The PDK used here is IHP SG13G2 with a modified .lib file: the timing, capacitance and power values were changed, while the .lef, .gds and wire RC files are unchanged. All results below are for the modified .lib, and differ from what the original PDK gives.

[config.mk]
export PLATFORM = ihp-sg13g2
export DESIGN_NAME = bram_access_arbiter
export DESIGN_NICKNAME = d
export VERILOG_FILES = /design/src/rtl/bram_access_arbiter.sv
export SDC_FILE = /design/constraint.sdc
export NUM_CORES = 1
export LEC_CHECK = 0
export BUFFER_PORTS_ARGS = -buffer_cell sg13g2_buf_2
export CAP_MARGIN = 25
export CORE_UTILIZATION = 28
export CTS_CLUSTER_DIAMETER = 60
export DETAILED_ROUTE_END_ITERATION = 7
export LIB_FILES = /design/modified/sg13g2_stdcell_typ_1p20V_25C.lib
export SYNTH_ARGS = -nofsm -noshare
export SYNTH_HDL_FRONTEND = slang
export SYNTH_SLANG_ARGS = --single-unit
[constraint.sdc]
create_clock -name clk -period 1.1 [get_ports clk]
set_input_delay 0.11 -clock clk [delete_from_list [all_inputs] [get_ports clk]]
set_output_delay 0.11 -clock clk [all_outputs]
set_load 0.05 [all_outputs]
[src/rtl/bram_access_arbiter.sv]
// bram_access_arbiter: shares one simple dual-port BRAM between a display burst reader and a host port
module bram_access_arbiter #(
   parameter int WIDTH  = 8,
   parameter int DEPTH  = 8,
   parameter int STARVE = 16
) (
   input  logic             clk,
   input  logic             rst,
   input  logic             disp_req,
   input  logic [DEPTH-1:0] disp_addr,
   input  logic [DEPTH:0]   disp_len,
   output logic             disp_ack,
   output logic             disp_valid,
   output logic [WIDTH-1:0] disp_data,
   output logic             disp_last,
   output logic             disp_busy,
   input  logic             host_valid,
   input  logic             host_we,
   input  logic [DEPTH-1:0] host_addr,
   input  logic [WIDTH-1:0] host_wdata,
   output logic             host_ready,
   output logic             host_rvalid,
   output logic [WIDTH-1:0] host_rdata,
   output logic             bram_re,
   output logic [DEPTH-1:0] bram_addr_rd,
   input  logic [WIDTH-1:0] bram_data_rd,
   output logic             bram_we,
   output logic [DEPTH-1:0] bram_addr_wr,
   output logic [WIDTH-1:0] bram_data_wr
);
   localparam int SW = $clog2(STARVE + 1);
   typedef enum logic {IDLE, BURST} state_t;
   state_t           state, state_nx;
   logic [DEPTH-1:0] b_addr, b_addr_nx;
   logic [DEPTH:0]   b_cnt, b_cnt_nx;
   logic [SW-1:0]    starve, starve_nx;
   logic             tag_disp, tag_host, tag_last;
   logic             tag_disp_nx, tag_host_nx, tag_last_nx;
   logic             host_rd, steal, wr_ok;

   always_ff @(posedge clk) begin
      if (rst) begin
         state    <= IDLE;
         b_addr   <= '0;
         b_cnt    <= '0;
         starve   <= '0;
         tag_disp <= 1'b0;
         tag_host <= 1'b0;
         tag_last <= 1'b0;
      end else begin
         state    <= state_nx;
         b_addr   <= b_addr_nx;
         b_cnt    <= b_cnt_nx;
         starve   <= starve_nx;
         tag_disp <= tag_disp_nx;
         tag_host <= tag_host_nx;
         tag_last <= tag_last_nx;
      end
   end

   always_comb begin
      host_rd      = host_valid & ~host_we;
      steal        = (state == BURST) & host_rd & (starve == SW'(STARVE));
      state_nx     = state;
      b_addr_nx    = b_addr;
      b_cnt_nx     = b_cnt;
      starve_nx    = '0;
      tag_disp_nx  = 1'b0;
      tag_host_nx  = 1'b0;
      tag_last_nx  = 1'b0;
      disp_ack     = 1'b0;
      host_ready   = 1'b0;
      bram_re      = 1'b0;
      bram_addr_rd = '0;
      if (state == IDLE) begin
         disp_ack = disp_req;
         if (disp_req && disp_len != '0) begin
            state_nx  = BURST;
            b_addr_nx = disp_addr;
            b_cnt_nx  = disp_len;
         end
         if (host_rd && !disp_req) begin
            host_ready   = 1'b1;
            bram_re      = 1'b1;
            bram_addr_rd = host_addr;
            tag_host_nx  = 1'b1;
         end
      end else if (steal) begin
         // starved host read takes this slot; burst position is frozen
         host_ready   = 1'b1;
         bram_re      = 1'b1;
         bram_addr_rd = host_addr;
         tag_host_nx  = 1'b1;
      end else begin
         bram_re      = 1'b1;
         bram_addr_rd = b_addr;
         tag_disp_nx  = 1'b1;
         tag_last_nx  = b_cnt == (DEPTH+1)'(1);
         b_addr_nx    = b_addr + 1'b1;
         b_cnt_nx     = b_cnt - 1'b1;
         state_nx     = tag_last_nx ? IDLE : BURST;
         starve_nx    = host_rd ? starve + 1'b1 : '0;
      end
      // a write to the address being read this cycle waits one cycle
      wr_ok        = host_valid & host_we & ~(bram_re & (bram_addr_rd == host_addr));
      host_ready   = host_ready | wr_ok;
      bram_we      = wr_ok;
      bram_addr_wr = wr_ok ? host_addr : '0;
      bram_data_wr = wr_ok ? host_wdata : '0;
      disp_valid   = tag_disp;
      disp_last    = tag_disp & tag_last;
      disp_data    = tag_disp ? bram_data_rd : '0;
      host_rvalid  = tag_host;
      host_rdata   = tag_host ? bram_data_rd : '0;
      disp_busy    = (state == BURST) | tag_disp;
      if (rst) begin
         disp_ack     = 1'b0;
         host_ready   = 1'b0;
         bram_re      = 1'b0;
         bram_addr_rd = '0;
         bram_we      = 1'b0;
         bram_addr_wr = '0;
         bram_data_wr = '0;
         disp_valid   = 1'b0;
         disp_last    = 1'b0;
         disp_data    = '0;
         host_rvalid  = 1'b0;
         host_rdata   = '0;
         disp_busy    = 1'b0;
      end
   end
endmodule

[ihp-sg13g2_excerpts/config.mk]
# Some lines of ihp-sg13g2/config.mk
# A value set with ?= is a default, which the design's own settings replace.
export DONT_USE_CELLS += \
sg13g2_lgcp_1 \
sg13g2_sighold \
sg13g2_slgcp_1 \
sg13g2_dfrbp_2
export IO_PLACER_V ?= Metal2
export IO_PLACER_H ?= Metal3
export MIN_ROUTING_LAYER    ?= Metal2
export MAX_ROUTING_LAYER    ?= Metal5
[ihp-sg13g2_excerpts/tech.lef]
# Some lines of ihp-sg13g2/lef/sg13g2_tech.lef
LAYER Metal1
  TYPE ROUTING ;
  DIRECTION HORIZONTAL ;
  PITCH 0.42 ;
  WIDTH 0.16 ;
END Metal1
LAYER Metal2
  TYPE ROUTING ;
  DIRECTION VERTICAL ;
  PITCH 0.48 ;
  WIDTH 0.20 ;
END Metal2
LAYER Metal3
  TYPE ROUTING ;
  DIRECTION HORIZONTAL ;
  PITCH 0.42 ;
  WIDTH 0.20 ;
END Metal3
LAYER Metal4
  TYPE ROUTING ;
  DIRECTION VERTICAL ;
  PITCH 0.48 ;
  WIDTH 0.20 ;
END Metal4
LAYER Metal5
  TYPE ROUTING ;
  DIRECTION HORIZONTAL ;
  PITCH 0.42 ;
  WIDTH 0.20 ;
END Metal5
# Some lines of ihp-sg13g2/lef/sg13g2_stdcell.lef
SITE CoreSite
  CLASS CORE ;
  SIZE 0.48 BY 3.78 ;
END CoreSite
[ihp-sg13g2_excerpts/setRC.tcl]
# Some lines of ihp-sg13g2/setRC.tcl
# Resistance in kohm and capacitance in pF, per um of wire. Final timing uses extracted values instead.
set_layer_rc -layer Metal2 -resistance 2.53519E-03 -capacitance 1.69121E-04
set_layer_rc -layer Metal3 -resistance 1.54329E-03 -capacitance 1.82832E-04
set_layer_rc -layer Metal4 -resistance 6.31424E-04 -capacitance 1.66454E-04
set_layer_rc -layer Metal5 -resistance 6.84051E-04 -capacitance 8.57431E-05
set_wire_rc -signal -resistance 2.07259E-03 -capacitance 1.73072E-04
set_wire_rc -clock -resistance 2.48603E-03 -capacitance 1.44812E-04
[ihp-sg13g2_excerpts/modified/cells.lib]
/* modified .lib: these are not the original PDK's values */
/* An excerpt, not the whole library; the values are the modified ones that the flow read. Cells:
   for some kinds of gate, the type with the most instances after synthesis of the first run. It
   also covers part of the worst setup path after layout of the first run. Delay tables are given
   for some arcs of that path, cut to the rows and columns near its slews and loads. Where several
   tables fit an arc's edges, the slowest sets its delay; tables that set no delay on this path are
   left out. Further tables are examples, with their first few index points only. Everything else is
   left out. */
/* /design/modified/sg13g2_stdcell_typ_1p20V_25C.lib (modified) */
library (sg13g2_stdcell_typ_1p20V_25C) {
  delay_model : table_lookup;
  capacitive_load_unit (1,pf);
  leakage_power_unit : "1pW";
  time_unit : "1ns";
  voltage_unit : "1V";
  nom_voltage : 1.2;
  power_lut_template (POWER_7x7ds1) {
    variable_1 : input_transition_time;
    variable_2 : total_output_net_capacitance;
  }
  lu_table_template (TIMING_DELAY_7x7ds1) {
    variable_1 : input_net_transition;
    variable_2 : total_output_net_capacitance;
  }
  power_lut_template (passive_POWER_7x1ds1) {
    variable_1 : input_transition_time;
  }
  cell (sg13g2_a21oi_1) {
    area : 9.072;
    cell_leakage_power : 306.798;
    pin (Y) {
      direction : "output";
      function : "!((A1*A2)+B1)";
    }
    pin (A1) {
      direction : "input";
      capacitance : 0.00286322;
    }
    pin (A2) {
      direction : "input";
      capacitance : 0.00289702;
    }
    pin (B1) {
      direction : "input";
      capacitance : 0.00273438;
    }
  }
  cell (sg13g2_a221oi_1) {
    area : 14.5152;
    pin (Y) {
      direction : "output";
      function : "!((A1*A2)+(B1*B2)+C1)";
      timing () {
        related_pin : "A2";
        timing_sense : negative_unate;
        timing_type : combinational;
        when : "(A1 * B1 * !B2 * !C1)";
        cell_rise (TIMING_DELAY_7x7ds1) {
          index_1 ("0.0186, 0.0966");
          index_2 ("0.001, 0.0234");
          values ( \
            "0.104386, 0.280086", \
            "0.131021, 0.307827" \
          );
        }
      }
    }
    pin (A1) {
      direction : "input";
      capacitance : 0.00281822;
    }
    pin (A2) {
      direction : "input";
      capacitance : 0.00285235;
    }
    pin (B1) {
      direction : "input";
      capacitance : 0.0027783;
    }
    pin (B2) {
      direction : "input";
      capacitance : 0.00286956;
    }
    pin (C1) {
      direction : "input";
      capacitance : 0.0027131;
    }
  }
  cell (sg13g2_and2_1) {
    area : 9.072;
    cell_leakage_power : 275.22;
    pin (X) {
      direction : "output";
      function : "(A*B)";
    }
    pin (A) {
      direction : "input";
      capacitance : 0.0029748;
    }
    pin (B) {
      direction : "input";
      capacitance : 0.00296726;
    }
  }
  cell (sg13g2_and4_2) {
    area : 16.3296;
    pin (X) {
      direction : "output";
      function : "(A*B*C*D)";
      timing () {
        related_pin : "A";
        timing_sense : positive_unate;
        timing_type : combinational;
        cell_rise (TIMING_DELAY_7x7ds1) {
          index_1 ("0.0186, 0.0966");
          index_2 ("0.001, 0.0468");
          values ( \
            "0.12093, 0.20551", \
            "0.148092, 0.232858" \
          );
        }
      }
    }
    pin (A) {
      direction : "input";
      capacitance : 0.00277719;
    }
    pin (B) {
      direction : "input";
      capacitance : 0.00291632;
    }
    pin (C) {
      direction : "input";
      capacitance : 0.00291376;
    }
    pin (D) {
      direction : "input";
      capacitance : 0.00292161;
    }
  }
  cell (sg13g2_buf_1) {
    area : 7.2576;
    cell_leakage_power : 275.792;
    pin (X) {
      direction : "output";
      function : "A";
    }
    pin (A) {
      direction : "input";
      capacitance : 0.00221812;
    }
  }
  cell (sg13g2_buf_2) {
    area : 9.072;
    pin (X) {
      direction : "output";
      function : "A";
      timing () {
        related_pin : "A";
        timing_sense : positive_unate;
        timing_type : combinational;
        cell_rise (TIMING_DELAY_7x7ds1) {
          index_1 ("0.174, 0.3294");
          index_2 ("0.001, 0.0468, 0.078");
          values ( \
            "0.133038, 0.215185, 0.264661", \
            "0.172655, 0.25958, 0.30825" \
          );
        }
      }
    }
    pin (A) {
      direction : "input";
      capacitance : 0.00256687;
    }
  }
  cell (sg13g2_dfrbpq_1) {
    area : 48.9888;
    cell_leakage_power : 801.51;
    pin (Q) {
      direction : "output";
      function : "IQ";
    }
    pin (CLK) {
      direction : "input";
      capacitance : 0.00282507;
      internal_power () {
        rise_power (passive_POWER_7x1ds1) {
          index_1 ("0.0186, 0.0966, 0.174");
          values ( \
            "0.0115991, 0.0111935, 0.0112212" \
          );
        }
      }
    }
    pin (D) {
      direction : "input";
      capacitance : 0.00144801;
    }
    pin (RESET_B) {
      direction : "input";
      capacitance : 0.00518839;
    }
    ff (IQ,IQN) {
      clear : "RESET_B'";
      clocked_on : "CLK";
      next_state : "D";
    }
  }
  cell (sg13g2_dfrbpq_2) {
    area : 50.8032;
    pin (Q) {
      direction : "output";
      function : "IQ";
      timing () {
        related_pin : "CLK";
        timing_sense : non_unate;
        timing_type : rising_edge;
        cell_rise (TIMING_DELAY_7x7ds1) {
          index_1 ("0.0186, 0.0966, 0.174");
          index_2 ("0.001, 0.0468, 0.078");
          values ( \
            "0.165804, 0.236853, 0.279976", \
            "0.202978, 0.274017, 0.317108", \
            "0.228408, 0.299431, 0.342482" \
          );
        }
      }
    }
    pin (CLK) {
      direction : "input";
      capacitance : 0.00283464;
    }
    pin (D) {
      direction : "input";
      capacitance : 0.00145175;
    }
    pin (RESET_B) {
      direction : "input";
      capacitance : 0.00523333;
    }
    ff (IQ,IQN) {
      clear : "RESET_B'";
      clocked_on : "CLK";
      next_state : "D";
    }
  }
  cell (sg13g2_inv_1) {
    area : 5.4432;
    cell_leakage_power : 116.556;
    pin (Y) {
      direction : "output";
      function : "!(A)";
      timing () {
        related_pin : "A";
        timing_sense : negative_unate;
        timing_type : combinational;
        cell_rise (TIMING_DELAY_7x7ds1) {
          index_1 ("0.0186, 0.0966");
          index_2 ("0.001, 0.0234, 0.039");
          values ( \
            "0.0166574, 0.0687665, 0.103791", \
            "0.0322651, 0.103177, 0.139597" \
          );
        }
      }
    }
    pin (A) {
      direction : "input";
      capacitance : 0.00324022;
    }
  }
  cell (sg13g2_mux2_1) {
    area : 18.144;
    cell_leakage_power : 426.166;
    pin (X) {
      direction : "output";
      function : "(!S*A0)+(S*A1)";
      timing () {
        related_pin : "A0";
        timing_sense : positive_unate;
        timing_type : combinational;
        cell_rise (TIMING_DELAY_7x7ds1) {
          index_1 ("0.0186, 0.0966, 0.174");
          index_2 ("0.001, 0.0234");
          values ( \
            "0.0762072, 0.144328", \
            "0.110464, 0.178905", \
            "0.133775, 0.203078" \
          );
        }
      }
    }
    pin (A0) {
      direction : "input";
      capacitance : 0.00239127;
    }
    pin (A1) {
      direction : "input";
      capacitance : 0.00248076;
    }
    pin (S) {
      direction : "input";
      capacitance : 0.00434327;
    }
  }
  cell (sg13g2_nand2_1) {
    area : 7.2576;
    cell_leakage_power : 213.676;
    pin (Y) {
      direction : "output";
      function : "!(A*B)";
      timing () {
        related_pin : "A";
        timing_sense : negative_unate;
        timing_type : combinational;
        cell_rise (TIMING_DELAY_7x7ds1) {
          index_1 ("0.0186, 0.0966, 0.174");
          index_2 ("0.001, 0.0234, 0.039");
          values ( \
            "0.022718, 0.0868603, 0.130096", \
            "0.0437056, 0.129513, 0.174291", \
            "0.0541793, 0.163308, 0.213434" \
          );
        }
      }
    }
    pin (A) {
      direction : "input";
      capacitance : 0.00277049;
    }
    pin (B) {
      direction : "input";
      capacitance : 0.002859;
    }
  }
  cell (sg13g2_nor2_1) {
    area : 7.2576;
    cell_leakage_power : 179.115;
    pin (Y) {
      direction : "output";
      function : "!(A+B)";
      internal_power () {
        related_pin : "B";
        rise_power (POWER_7x7ds1) {
          index_1 ("0.0186, 0.0966");
          index_2 ("0.001, 0.0234");
          values ( \
            "0.00186792, 0.00221729", \
            "0.00179816, 0.00200548" \
          );
        }
      }
    }
    pin (A) {
      direction : "input";
      capacitance : 0.0031319;
    }
    pin (B) {
      direction : "input";
      capacitance : 0.00300663;
    }
  }
  cell (sg13g2_nor2b_1) {
    area : 9.072;
    pin (Y) {
      direction : "output";
      function : "!(A+!B_N)";
      timing () {
        related_pin : "B_N";
        timing_sense : positive_unate;
        timing_type : combinational;
        cell_rise (TIMING_DELAY_7x7ds1) {
          index_1 ("0.0186, 0.0966");
          index_2 ("0.001, 0.0234");
          values ( \
            "0.0560747, 0.158495", \
            "0.0822346, 0.184848" \
          );
        }
      }
    }
    pin (A) {
      direction : "input";
      capacitance : 0.00301118;
    }
    pin (B_N) {
      direction : "input";
      capacitance : 0.00233391;
    }
  }
  cell (sg13g2_o21ai_1) {
    area : 9.072;
    cell_leakage_power : 329.264;
    pin (Y) {
      direction : "output";
      function : "!((A1+A2)*B1)";
      timing () {
        related_pin : "A2";
        timing_sense : negative_unate;
        timing_type : combinational;
        cell_fall (TIMING_DELAY_7x7ds1) {
          index_1 ("0.0966, 0.174, 0.3294");
          index_2 ("0.001, 0.0234");
          values ( \
            "0.0700735, 0.18899", \
            "0.0843039, 0.22137", \
            "0.101138, 0.273514" \
          );
        }
      }
      internal_power () {
        related_pin : "B1";
        rise_power (POWER_7x7ds1) {
          index_1 ("0.0186, 0.0966, 0.174");
          index_2 ("0.001, 0.0234");
          values ( \
            "0.00179519, 0.00233957", \
            "0.00163261, 0.00208938", \
            "0.00178979, 0.00193604" \
          );
        }
      }
    }
    pin (A1) {
      direction : "input";
      capacitance : 0.00306811;
    }
    pin (A2) {
      direction : "input";
      capacitance : 0.00303995;
    }
    pin (B1) {
      direction : "input";
      capacitance : 0.00292076;
    }
  }
  cell (sg13g2_or2_1) {
    area : 9.072;
    cell_leakage_power : 172.343;
    pin (X) {
      direction : "output";
      function : "(A+B)";
      timing () {
        related_pin : "A";
        timing_sense : positive_unate;
        timing_type : combinational;
        cell_rise (TIMING_DELAY_7x7ds1) {
          index_1 ("0.0186, 0.0966, 0.174");
          index_2 ("0.001, 0.0234, 0.039");
          values ( \
            "0.0597487, 0.129681, 0.17572", \
            "0.0991422, 0.16963, 0.215725", \
            "0.124547, 0.195956, 0.242008" \
          );
        }
      }
    }
    pin (A) {
      direction : "input";
      capacitance : 0.00274031;
    }
    pin (B) {
      direction : "input";
      capacitance : 0.0025498;
    }
  }
  cell (sg13g2_tiehi) {
    area : 7.2576;
    cell_leakage_power : 96.3897;
    pin (L_HI) {
      direction : "output";
      function : "1";
    }
  }
  cell (sg13g2_xor2_1) {
    area : 14.5152;
    cell_leakage_power : 380.723;
    pin (X) {
      direction : "output";
      function : "(A^B)";
      timing () {
        related_pin : "A";
        timing_sense : non_unate;
        timing_type : combinational;
        cell_rise (TIMING_DELAY_7x7ds1) {
          index_1 ("0.0186, 0.0966, 0.174");
          index_2 ("0.001, 0.0234");
          values ( \
            "0.0587262, 0.190667", \
            "0.0873396, 0.223767", \
            "0.10485, 0.25163" \
          );
        }
      }
    }
    pin (A) {
      direction : "input";
      capacitance : 0.00511329;
    }
    pin (B) {
      direction : "input";
      capacitance : 0.00457069;
    }
  }
}
The following results are with the modified .lib, not the original.
======== The excerpt's cells in the synthesized netlist of the first run ========
instances and area
  cell                           count  area (µm²)
  nor2_1                         37     268.5
  o21ai_1                        31     281.2
  dfrbpq_1                       26     1,273.7
  inv_1                          25     136.1
  and2_1                         22     199.6
  a21oi_1                        21     190.5
  nor2b_1                        16     145.2
  nand2_1                        15     108.9
  mux2_1                         12     217.7
  buf_1                          10     72.6
  a221oi_1                       5      72.6
  xor2_1                         5      72.6
  buf_2                          5      45.4
  or2_1                          3      27.2
  tiehi                          1      7.3
  types not in the excerpt (15)  71     785.3
  all cells                      305    3,904.2

======== Cell delays on the worst setup path of the routed design of the first run ========
Loads are pin plus wire capacitance. Wire resistance can move a delay away from a plain table lookup.
launch
  path kind ............................... reg2out
  clock arrival at the launching flip-flop .. 0.2238 ns
arcs
  cell      timing arc  edges         input wire delay (ns)  input transition (ns)  load (pF)  arc delay (ns)  output arrival (ns)
  dfrbpq_2  CLK to Q    rise to rise  0.0000                 0.0609                 0.0147     0.2072          0.4310
  nor2b_1   B_N to Y    rise to rise  0.0001                 0.0426                 0.0082     0.0970          0.5281
  and4_2    A to X      rise to rise  0.0001                 0.0663                 0.0269     0.1852          0.7133
  nor3_1    A to Y      rise to fall  0.0004                 0.0747                 0.0040     0.0457          0.7595
  a221oi_1  A2 to Y     fall to rise  0.0000                 0.0298                 0.0119     0.1935          0.9530
  buf_2     A to X      rise to rise  0.0002                 0.1831                 0.0372     0.2002          1.1534
  o21ai_1   A2 to Y     rise to fall  0.0001                 0.0987                 0.0052     0.0930          1.2466
  buf_4     A to X      fall to fall  0.0000                 0.0647                 0.0540     0.1368          1.3834
end of the path
  data arrival time ....................... 1.3843 ns
  data required time ...................... 0.9900 ns
  slack ................................... -0.3943 ns

The following results are with the modified .lib, not the original.
==> results.json, run 1 <==
{
  "status": "complete, but fails checks",
  "violations": "negative setup slack",
  "drt_iter0_drc": 177,
  "first_pass_iters": 4,
  "wire_per_inst_um": 21.5,
  "grt-ovfl-total": 0,
  "clockPowerShare_pct": 15.6,
  "p_int_mw": 1.86,
  "crit_chain": "nor2b_1, and4_2, nor3_1, a221oi_1, buf_2, o21ai_1, buf_4",
  "yosysUniqueCellTypes": 30,
  "startpoint_type": "flip-flop",
  "clock_latency_ns": 0.23,
  "cts_sinks": 26,
  "io_buffers": 93,
  "io_pins": 94,
  "place.gp.congestion": 0.570,
  "critical-path-max-stage-delay_ns": 0.21,
  "crit_path_max_fanout": 8,
  "via_count": 2659,
  "nWellTaps": 0,
  "dp_hpwl_mm": 8.70,
  "dr_wl_metal3_mm": 5.20,
  "cp-end-kind": "primary output",
  "die_h_um": 153,
  "num_rows": 30,
  "rsz0062_at_grt": "yes",
  "yosys_warnings": 1,
  "layout.nets": 547,
  "initial_core_util_pct": 29.3,
  "setup_viol": 42,
  "htree_levels": 2,
  "grt_pass1_vias": 2661,
  "drv_fanout": 0,
  "drv_cap": 0,
  "wl_metal2_mm": 5.27,
  "finalHoldViolCount": 0,
  "syn_area_um2": 3900,
  "worst_slack_ns": -0.394,
  "die_width_um": 153,
  "fin_worst_skew_ns": 0.0133,
  "area_growth_pct": 54.4,
  "ir_drop_v": 0.0101,
  "period_needed_ns": 1.49,
  "slew_headroom_pct": 91.7,
  "hp-class": "input port to flip-flop",
  "cts_root_buffer": "buf_4",
  "core_region_area_um2": 13300,
  "drive_gt1_share_pct": 28.9,
  "sw_frac_of_total_pct": 25.0,
  "power.switching_mw": 0.619,
  "routed_via_density": 5.31,
  "slew_violations": 0,
  "power_frac_comb_pct": 26.2,
  "fmax_mhz": 669,
  "critical_path_class": "flip-flop to primary output",
  "p_leak_nw": 875,
  "wirelength_mm": 10.8,
  "grt_use_total_pct": 6.14,
  "finalSetupTns_ns": -9.48,
  "layout_commonest_cell": "buf_2",
  "grt_pass1_wl_mm": 16.8,
  "cp.buffers_inverters": 2,
  "power.density_nw_per_um2": 411,
  "drc_errors": 0,
  "path_delay_family": "simple AND/OR/NAND/NOR gates",
  "n_antenna_cell": 0,
  "wl_metal4_um": 307,
  "p_seq_share_pct": 58.2,
  "max_slew.worst_pin.slew_ns": 0.209,
  "cts_tree": "done",
  "ys_seq_area_share_pct": 32.6,
  "crit_path_top_delay_cell": "dfrbpq_2",
  "hold_buffers": 0,
  "drtAntennaViolNets": 0,
  "syn_avg_cell_area_um2": 12.8,
  "ys_seq_elements": 26,
  "worst_ep_required_time_ns": 0.99,
  "antenna_found_initial": 0,
  "mostFrequentLayoutCells": "84 x buf_2, 66 x buf_1, 34 x nor2_1",
  "syn_inst": 305,
  "finalCritPeriodShare_pct": 136,
  "grt_max_degree": 9,
  "synth_flop_cell": "dfrbpq_1",
  "cts_inserted_buffers": 5,
  "clkSlewWorstSetupHoldPaths_ns": 0.07,
  "cp.arrival_ns": 1.38,
  "p_total_mw": 2.48,
  "die_area_um2": 23400,
  "cts_buffer_depth": 2
}
## worst register-to-register path: stages, from the launching register on
cell	delay (ns)
dfrbpq_2	0.21
buf_2	0.10
buf_8	0.09
inv_8	0.02
buf_1	0.06
nand4_1	0.05
nand3_1	0.18
buf_8	0.16
o21ai_1	0.11
a21oi_1	0.07
## final timing paths
kind	slack (ns)	cells past startpoint	end	start
worst max-delay path	-0.39	7	host_ready	state
worst max register to register	-0.06	9	b_cnt[4]	state
worst min-delay path	0.12	3	b_cnt[0]	disp_len[0]
worst min register to register	0.32	2	b_cnt[6]	b_cnt[6]
## power by group through the flow
stage	clock network (mW)	registers, mW	logic (mW)
final	0.387	1.44	0.649
after global routing	0.439	1.45	0.715
after CTS	0.410	1.44	0.629
after detailed placement	0	1.46	0.567
after global placement	0	1.46	0.557
after floorplan	0	1.46	0.355
## per-layer routing
metal	global-route usage, %	vias to the layer above	part of all wire, %
Metal1	-	1432	-
Metal2	14.6	1157	49
Metal3	10.4	70	48
Metal4	0	0	2.8
Metal5	0	-	0
## repair_timing
| action | CTS | global route |
|---|---|---|
| endpoints found under the hold margin | 0 | 0 |
| pin swaps | 21 | 22 |
| resized for setup | 64 | 12 |
| endpoints found under the setup margin | 47 | 59 |
| setup buffers | 4 | 4 |
## cell type report
| type | count | area [um^2] |
|---|---|---|
| sequential | 26 | 1280 |
| clock inverter | 2 | 10.9 |
| timing repair buffer | 183 | 1970 |
| clock buffer | 5 | 72.6 |
| inverter | 25 | 149 |
| tie | 26 | 189 |
| fill | 844 | 7310 |
| multi-input combinational | 234 | 2360 |
## synth_stat cells (2+ instances only)
cell type	n	area (um^2)
nand4_1	7	76.2
nor2b_1	16	145
nand2_1	15	109
nand2b_1	4	36.3
or3_1	2	25.4
nor4_1	5	54.4
buf_8	2	47.2
nor2_1	37	269
inv_1	25	136
buf_1	10	72.6
and4_1	2	29.0
dfrbpq_1	26	1270
a21oi_1	21	191
a221oi_1	5	72.6
buf_2	5	45.4
and2_1	22	200
xor2_1	5	72.6
or2_1	3	27.2
mux2_1	12	218
nor3_1	27	245
o21ai_1	31	281
a22oi_1	9	97.6
nand3_1	7	63.5
## stage by stage
stage | utilization [%] | hold slack [ns] | std cells | setup WS [ns] | area, um^2
floorplan | - | 0.221 | 330 | -0.203 | 4170
global route | 45.2 | 0.115 | 501 | -0.509 | 6030
global placement | 40.7 | 0.298 | 486 | -0.208 | 5430
finish | 45.2 | 0.115 | 501 | -0.394 | 6030
CTS | 44.5 | 0.0984 | 497 | -0.436 | 5940
detailed placement | 40.7 | 0.300 | 486 | -0.217 | 5430
## cell families (layout without fill, tap and decap cells)
group / Yosys count / count (layout) / share of synthesized area (%)
compound gates: 67 / 67 / 16.8
xor+xnor: 6 / 6 / 2.23
buf+inv: 44 / 215 / 9.25
flops: 26 / 26 / 32.6
mux: 12 / 12 / 5.58
other cells: 1 / 26 / 0.186
simple gates: 149 / 149 / 33.4
## registers in the layout, indices dropped and copies added, names as in the netlist
name      flops
b_addr        8
b_cnt         9
starve        5
state         1
tag_disp      1
tag_host      1
tag_last      1
Note: power is estimated with default switching activity, not from simulation.
==> inputs of run 2 (changes only) <==
--- a/config.mk
+++ b/config.mk
@@ -5,7 +5,7 @@
 export SDC_FILE = /design/constraint.sdc
 export NUM_CORES = 1
 export LEC_CHECK = 0
-export BUFFER_PORTS_ARGS = -buffer_cell sg13g2_buf_2
+export BUFFER_PORTS_ARGS = -buffer_cell sg13g2_buf_4
 export CAP_MARGIN = 25
 export CORE_UTILIZATION = 28
 export CTS_CLUSTER_DIAMETER = 60
The following results are with the modified .lib, not the original.
==> run 2 against run 1 <==
The flow still finishes with violations (negative setup slack). Global-route usage increased by 0.21 points. Non-clock buffer count fell by 7. Sequential power is essentially flat. Power rose by 1.9%. Sequential cell count did not move. First-iteration DRC count is 21% lower. Final area rose by 8.0%. Worst hold slack worse by 0.0047 ns. Register-to-register slack got worse by 0.03 ns. Sequential share of layout area is 1.6 points lower. Die area stayed put. Clock skew decreased by 0.0079 ns. Critical endpoint is now bram_data_wr[4]. Largest power group unchanged.
==> results.json, run 2 (synthesis results as in run 1) <==
{
  "area_growth_pct": 66.7,
  "fmax_mhz": 689,
  "fin_worst_skew_ns": 0.00543,
  "via_count": 2586,
  "rsz0062_at_grt": "yes",
  "status": "complete, but fails checks",
  "wl_metal4_um": 185,
  "n_antenna_cell": 0,
  "slew_violations": 0,
  "die_h_um": 153,
  "dr_wl_metal3_mm": 5.34,
  "crit_path_top_delay_cell": "dfrbpq_2",
  "cp.buffers_inverters": 3,
  "die_area_um2": 23400,
  "layout.nets": 540,
  "num_rows": 30,
  "dp.cells": 476,
  "nWellTaps": 0,
  "cts_tree": "done",
  "cts_root_buffer": "buf_4",
  "power.density_nw_per_um2": 388,
  "grt-ovfl-total": 0,
  "critical_path_class": "flip-flop to primary output",
  "place.gp.congestion": 0.575,
  "finalCritPeriodShare_pct": 132,
  "routed_via_density": 5.23,
  "p_leak_nw": 862,
  "startpoint_type": "flip-flop",
  "drive_gt1_share_pct": 28.9,
  "place_ws_ns": -0.141,
  "worst_ep_required_time_ns": 0.99,
  "drc_errors": 0,
  "io_pins": 94,
  "wirelength_mm": 11.0,
  "path_common_cell": "buf_8",
  "final_util_pct": 48.8,
  "dpl_cell_area_um2": 5950,
  "dp_hpwl_mm": 9.12,
  "largest_register_ffs": 9,
  "cts_inserted_buffers": 5,
  "grt_pass1_vias": 2652,
  "setup_viol": 44,
  "wire_per_inst_um": 22.3,
  "final_cells": 494,
  "ir_drop_v": 0.00426,
  "initial_core_util_pct": 29.3,
  "finalHoldViolCount": 0,
  "drv_cap": 0,
  "mostFrequentLayoutCells": "75 x buf_4, 61 x buf_1, 35 x buf_8",
  "max_slew.worst_pin.slew_ns": 0.219,
  "cts_sinks": 26,
  "timing.reg2reg.setup_slack_ns": -0.09,
  "die_width_um": 153,
  "core_region_area_um2": 13300,
  "slew_headroom_pct": 91.3,
  "path_delay_family": "buffers and inverters",
  "violations": "negative setup slack",
  "cts_buffer_depth": 2,
  "clock_latency_ns": 0.23,
  "clkSlewWorstSetupHoldPaths_ns": 0.06,
  "hp-class": "input port to flip-flop",
  "period_needed_ns": 1.45,
  "worst_slack_ns": -0.352,
  "grt_max_degree": 9,
  "cp-end-kind": "primary output",
  "grt_pass1_wl_mm": 17.3,
  "drt_iter0_drc": 140,
  "grt_use_total_pct": 6.35,
  "finalSetupTns_ns": -9.44,
  "cp.arrival_ns": 1.34,
  "first_pass_iters": 4,
  "critical-path-max-stage-delay_ns": 0.20,
  "layout_commonest_cell": "buf_4",
  "crit_path_max_fanout": 7,
  "whs_ns": 0.111,
  "final_cell_area_um2": 6510,
  "crit_chain": "or2_1, o21ai_1, nand4_1, a221oi_1, buf_8, buf_16, nor3_1, buf_8",
  "antenna_found_initial": 0,
  "io_buffers": 93,
  "htree_levels": 2,
  "top_regs": "b_cnt (9), b_addr (8), starve (5)",
  "regMostFlops": "b_cnt",
  "n_fill_cell": 823,
  "p_total_mw": 2.52,
  "drtAntennaViolNets": 0,
  "wl_metal2_mm": 5.49,
  "drv_fanout": 0
}
run 2: cell types whose count changed in the layout (fill, tap and decap cells not counted), sizes merged:
cell	delta
buf	-7
run 2: per-layer routing:
metal	track usage (%)	vias up	share of wire, %
Metal5	0	-	0
Metal2	14.8	1132	50
Metal1	-	1419	-
Metal3	10.8	35	48
Metal4	0.331	0	1.7
run 2: where the power goes:
| part | switching [mW] | total (mW) | internal [mW] |
|---|---|---|---|
| Combinational | 0.369 | 0.699 | 0.330 |
| Clock | 0.224 | 0.386 | 0.161 |
| Sequential | 0.0270 | 1.44 | 1.41 |
run 2: worst paths after layout:
path | start | endpoint | cells after the start
min | disp_len[0] | b_cnt[0] | 3
min reg2reg | b_cnt[6] | b_cnt[6] | 2
max reg2reg | state | b_addr[5] | 9
max | state | bram_data_wr[4] | 8
run 2: final cells by class:
cell class	instances	area, um^2	share of cell area (%)
clock buffers	5	72.6	1.11
clock inverters	2	10.9	0.167
inverters	25	142	2.17
multi-input cells	234	2370	36.4
flip-flops and latches	26	1280	19.6
tie cells	26	189	2.90
repair buffers	176	2450	37.6
run 2: tightest hold or removal path, stage by stage:
cell and delay (ns):
buf_4 0.07, a21oi_1 0.06, a221oi_1 0.06
run 2: timing repair:
item                       in CTS  in global routing
setup buffers                   7                  5
setup endpoints to repair      50                 67
pin swaps                      12                 13
hold buffers                    0                  0
resized for setup              45                 12
gates cloned                    0                  0
==> inputs of run 3 (changes only) <==
--- a/config.mk
+++ b/config.mk
@@ -11,6 +11,8 @@
 export CTS_CLUSTER_DIAMETER = 60
 export DETAILED_ROUTE_END_ITERATION = 7
 export LIB_FILES = /design/modified/sg13g2_stdcell_typ_1p20V_25C.lib
+export RECOVER_POWER = 50
+export REMOVE_ABC_BUFFERS = 1
 export SYNTH_ARGS = -nofsm -noshare
 export SYNTH_HDL_FRONTEND = slang
 export SYNTH_SLANG_ARGS = --single-unit
The following results are with the modified .lib, not the original.
==> run 3 against run 2 <==
The run still ends with negative setup slack unresolved. Sequential power about the same. Final cell count fell by 0.20%. Utilization fell by 1.4 points. Register-to-register slack got worse by 0.03 ns. Setup slack worse by 0.054 ns. Global-route usage hardly changed. Power is essentially flat. Non-clock buffer count fell by 1. Sequential cell count unchanged. Critical endpoint is now bram_data_wr[1].
==> results.json, run 3 (synthesis results as in run 1) <==
{
  "slew_violations": 0,
  "r2r-end": "b_addr[4]",
  "layout_commonest_cell": "buf_4",
  "rr_worst_depth": 8,
  "die_area_um2": 23400,
  "cts_sinks": 26,
  "antenna_found_initial": 0,
  "hp-start": "disp_len[0]",
  "startpoint": "state",
  "final_cell_area_um2": 6320,
  "grt_pass1_wl_mm": 17.0,
  "routed_via_density": 5.26,
  "worst_slack_ns": -0.406,
  "die_h_um": 153,
  "mostFrequentLayoutCells": "77 x buf_4, 62 x buf_1, 36 x nor2_1",
  "io_pins": 94,
  "fin_worst_skew_ns": 0.00284,
  "wire_per_inst_um": 22.6,
  "drv_fanout": 0,
  "hold_buffers": 0,
  "drive_gt1_share_pct": 26.0,
  "core_region_area_um2": 13300,
  "grt_pass1_vias": 2577,
  "hp-class": "input port to flip-flop",
  "layout.nets": 539,
  "critical_path_class": "flip-flop to primary output",
  "drtAntennaViolNets": 0,
  "area_growth_pct": 61.8,
  "cts_inserted_buffers": 5,
  "setup_viol": 44,
  "htree_levels": 2,
  "top_regs": "b_cnt (9), b_addr (8), starve (5)",
  "slew_headroom_pct": 89.9,
  "clock_latency_ns": 0.23,
  "holdPathStages": 3,
  "largest_register_ffs": 9,
  "dp_hpwl_mm": 9.20,
  "via_count": 2591,
  "cts_tree": "done",
  "rsz0062_at_grt": "yes",
  "place.gp.congestion": 0.577,
  "n_fill_cell": 846,
  "hold_end": "b_cnt[0]",
  "finalCritPeriodShare_pct": 137,
  "worst_ep_required_time_ns": 0.99,
  "period_needed_ns": 1.51,
  "nWellTaps": 0,
  "num_rows": 30,
  "regMostFlops": "b_cnt",
  "whs_ns": 0.102,
  "grt-ovfl-total": 0,
  "wirelength_mm": 11.2,
  "io_buffers": 93,
  "cts_buffer_depth": 2,
  "grt_use_total_pct": 6.31,
  "drt_iter0_drc": 103,
  "power.density_nw_per_um2": 399,
  "cp-end-kind": "primary output",
  "fmax_mhz": 664,
  "die_width_um": 153,
  "initial_core_util_pct": 29.3,
  "first_pass_iters": 4,
  "grt_max_degree": 9,
  "timing.reg2reg.setup_slack_ns": -0.12,
  "drc_errors": 0,
  "p_leak_nw": 867,
  "n_antenna_cell": 0,
  "finalHoldViolCount": 0,
  "cts_root_buffer": "buf_4",
  "violations": "negative setup slack",
  "ir_drop_v": 0.00467,
  "drv_cap": 0,
  "max_slew.worst_pin.slew_ns": 0.254,
  "status": "complete, but fails checks",
  "dpl_cell_area_um2": 5820,
  "place_ws_ns": -0.176,
  "crit_path_max_fanout": 8,
  "r2r-start": "state",
  "startpoint_type": "flip-flop",
  "clkSlewWorstSetupHoldPaths_ns": 0.06,
  "cp.arrival_ns": 1.40
}
[run 3: changes by cell type in the layout (fill, tap and decap cells not counted), moves of 2 or more]
cell    before  now
nor2_2       4    2
nor3_2      12    2
buf_4       75   77
buf_8       35   30
nor2_1      34   36
buf_2        8   10
nor3_1      15   25
[run 3: worst max-delay path by stage]
stage,endpoint,slack [ns],cells past startpoint
floorplan,host_ready,-1.03,5
global placement,bram_data_wr[1],-0.15,8
detailed placement,bram_data_wr[1],-0.18,8
CTS,bram_data_wr[1],-0.38,8
global route,bram_data_wr[1],-0.50,9
finish,bram_data_wr[1],-0.41,8
[run 3: stage by stage]
step	total power [mW]	utilization, %	instances	setup TNS [ns]
6_report	2.52	47.4	493	-10.59
5_1_grt	2.63	47.4	493	-15.02
4_1_cts	2.52	47.1	492	-9.88
3_5_place_dp	2.07	43.6	477	-3.30
3_3_place_gp	2.06	43.6	477	-2.64
2_1_floorplan	1.77	-	311	-27.36
[run 3: power breakdown]
part,switching (mW),internal [mW],total (mW)
combinational,0.361,0.324,0.685
clock,0.236,0.162,0.398
sequential,0.0286,1.41,1.44
[run 3: area by class of cell]
type                            instances  area (um^2)  share of cell area (%)
Inverter                               25          142                    2.24
Tie cell                               26          189                    2.99
Clock inverter                          2         10.9                   0.172
Sequential cell                        26         1280                    20.2
Multi-Input combinational cell        234         2290                    36.3
Timing Repair Buffer                  175         2340                    37.0
Clock buffer                            5         72.6                    1.15
[run 3: repair_timing]
item / CTS / global route
setup endpoints to repair: 56 / 64
pin swaps: 24 / 5
resized for setup: 43 / 8
setup buffers: 8 / 1
[run 3: critical path, stage by stage (launching register included)]
cell and delay (ns):
dfrbpq_2 0.20, or2_1 0.12, o21ai_1 0.14, nand4_1 0.13
a221oi_1 0.16, buf_2 0.16, buf_8 0.11, nor3_1 0.04
buf_8 0.11
[run 3: layer usage]
| metal | up-vias | wire length, um | track usage [%] | share of wire (%) |
|---|---|---|---|---|
| Metal3 | 54 | 5080 | 9.98 | 45 |
| Metal5 | - | 0 | 0 | 0 |
| Metal4 | 0 | 270 | 0 | 2.4 |
| Metal1 | 1414 | - | - | - |
| Metal2 | 1123 | 5810 | 16.0 | 52 |
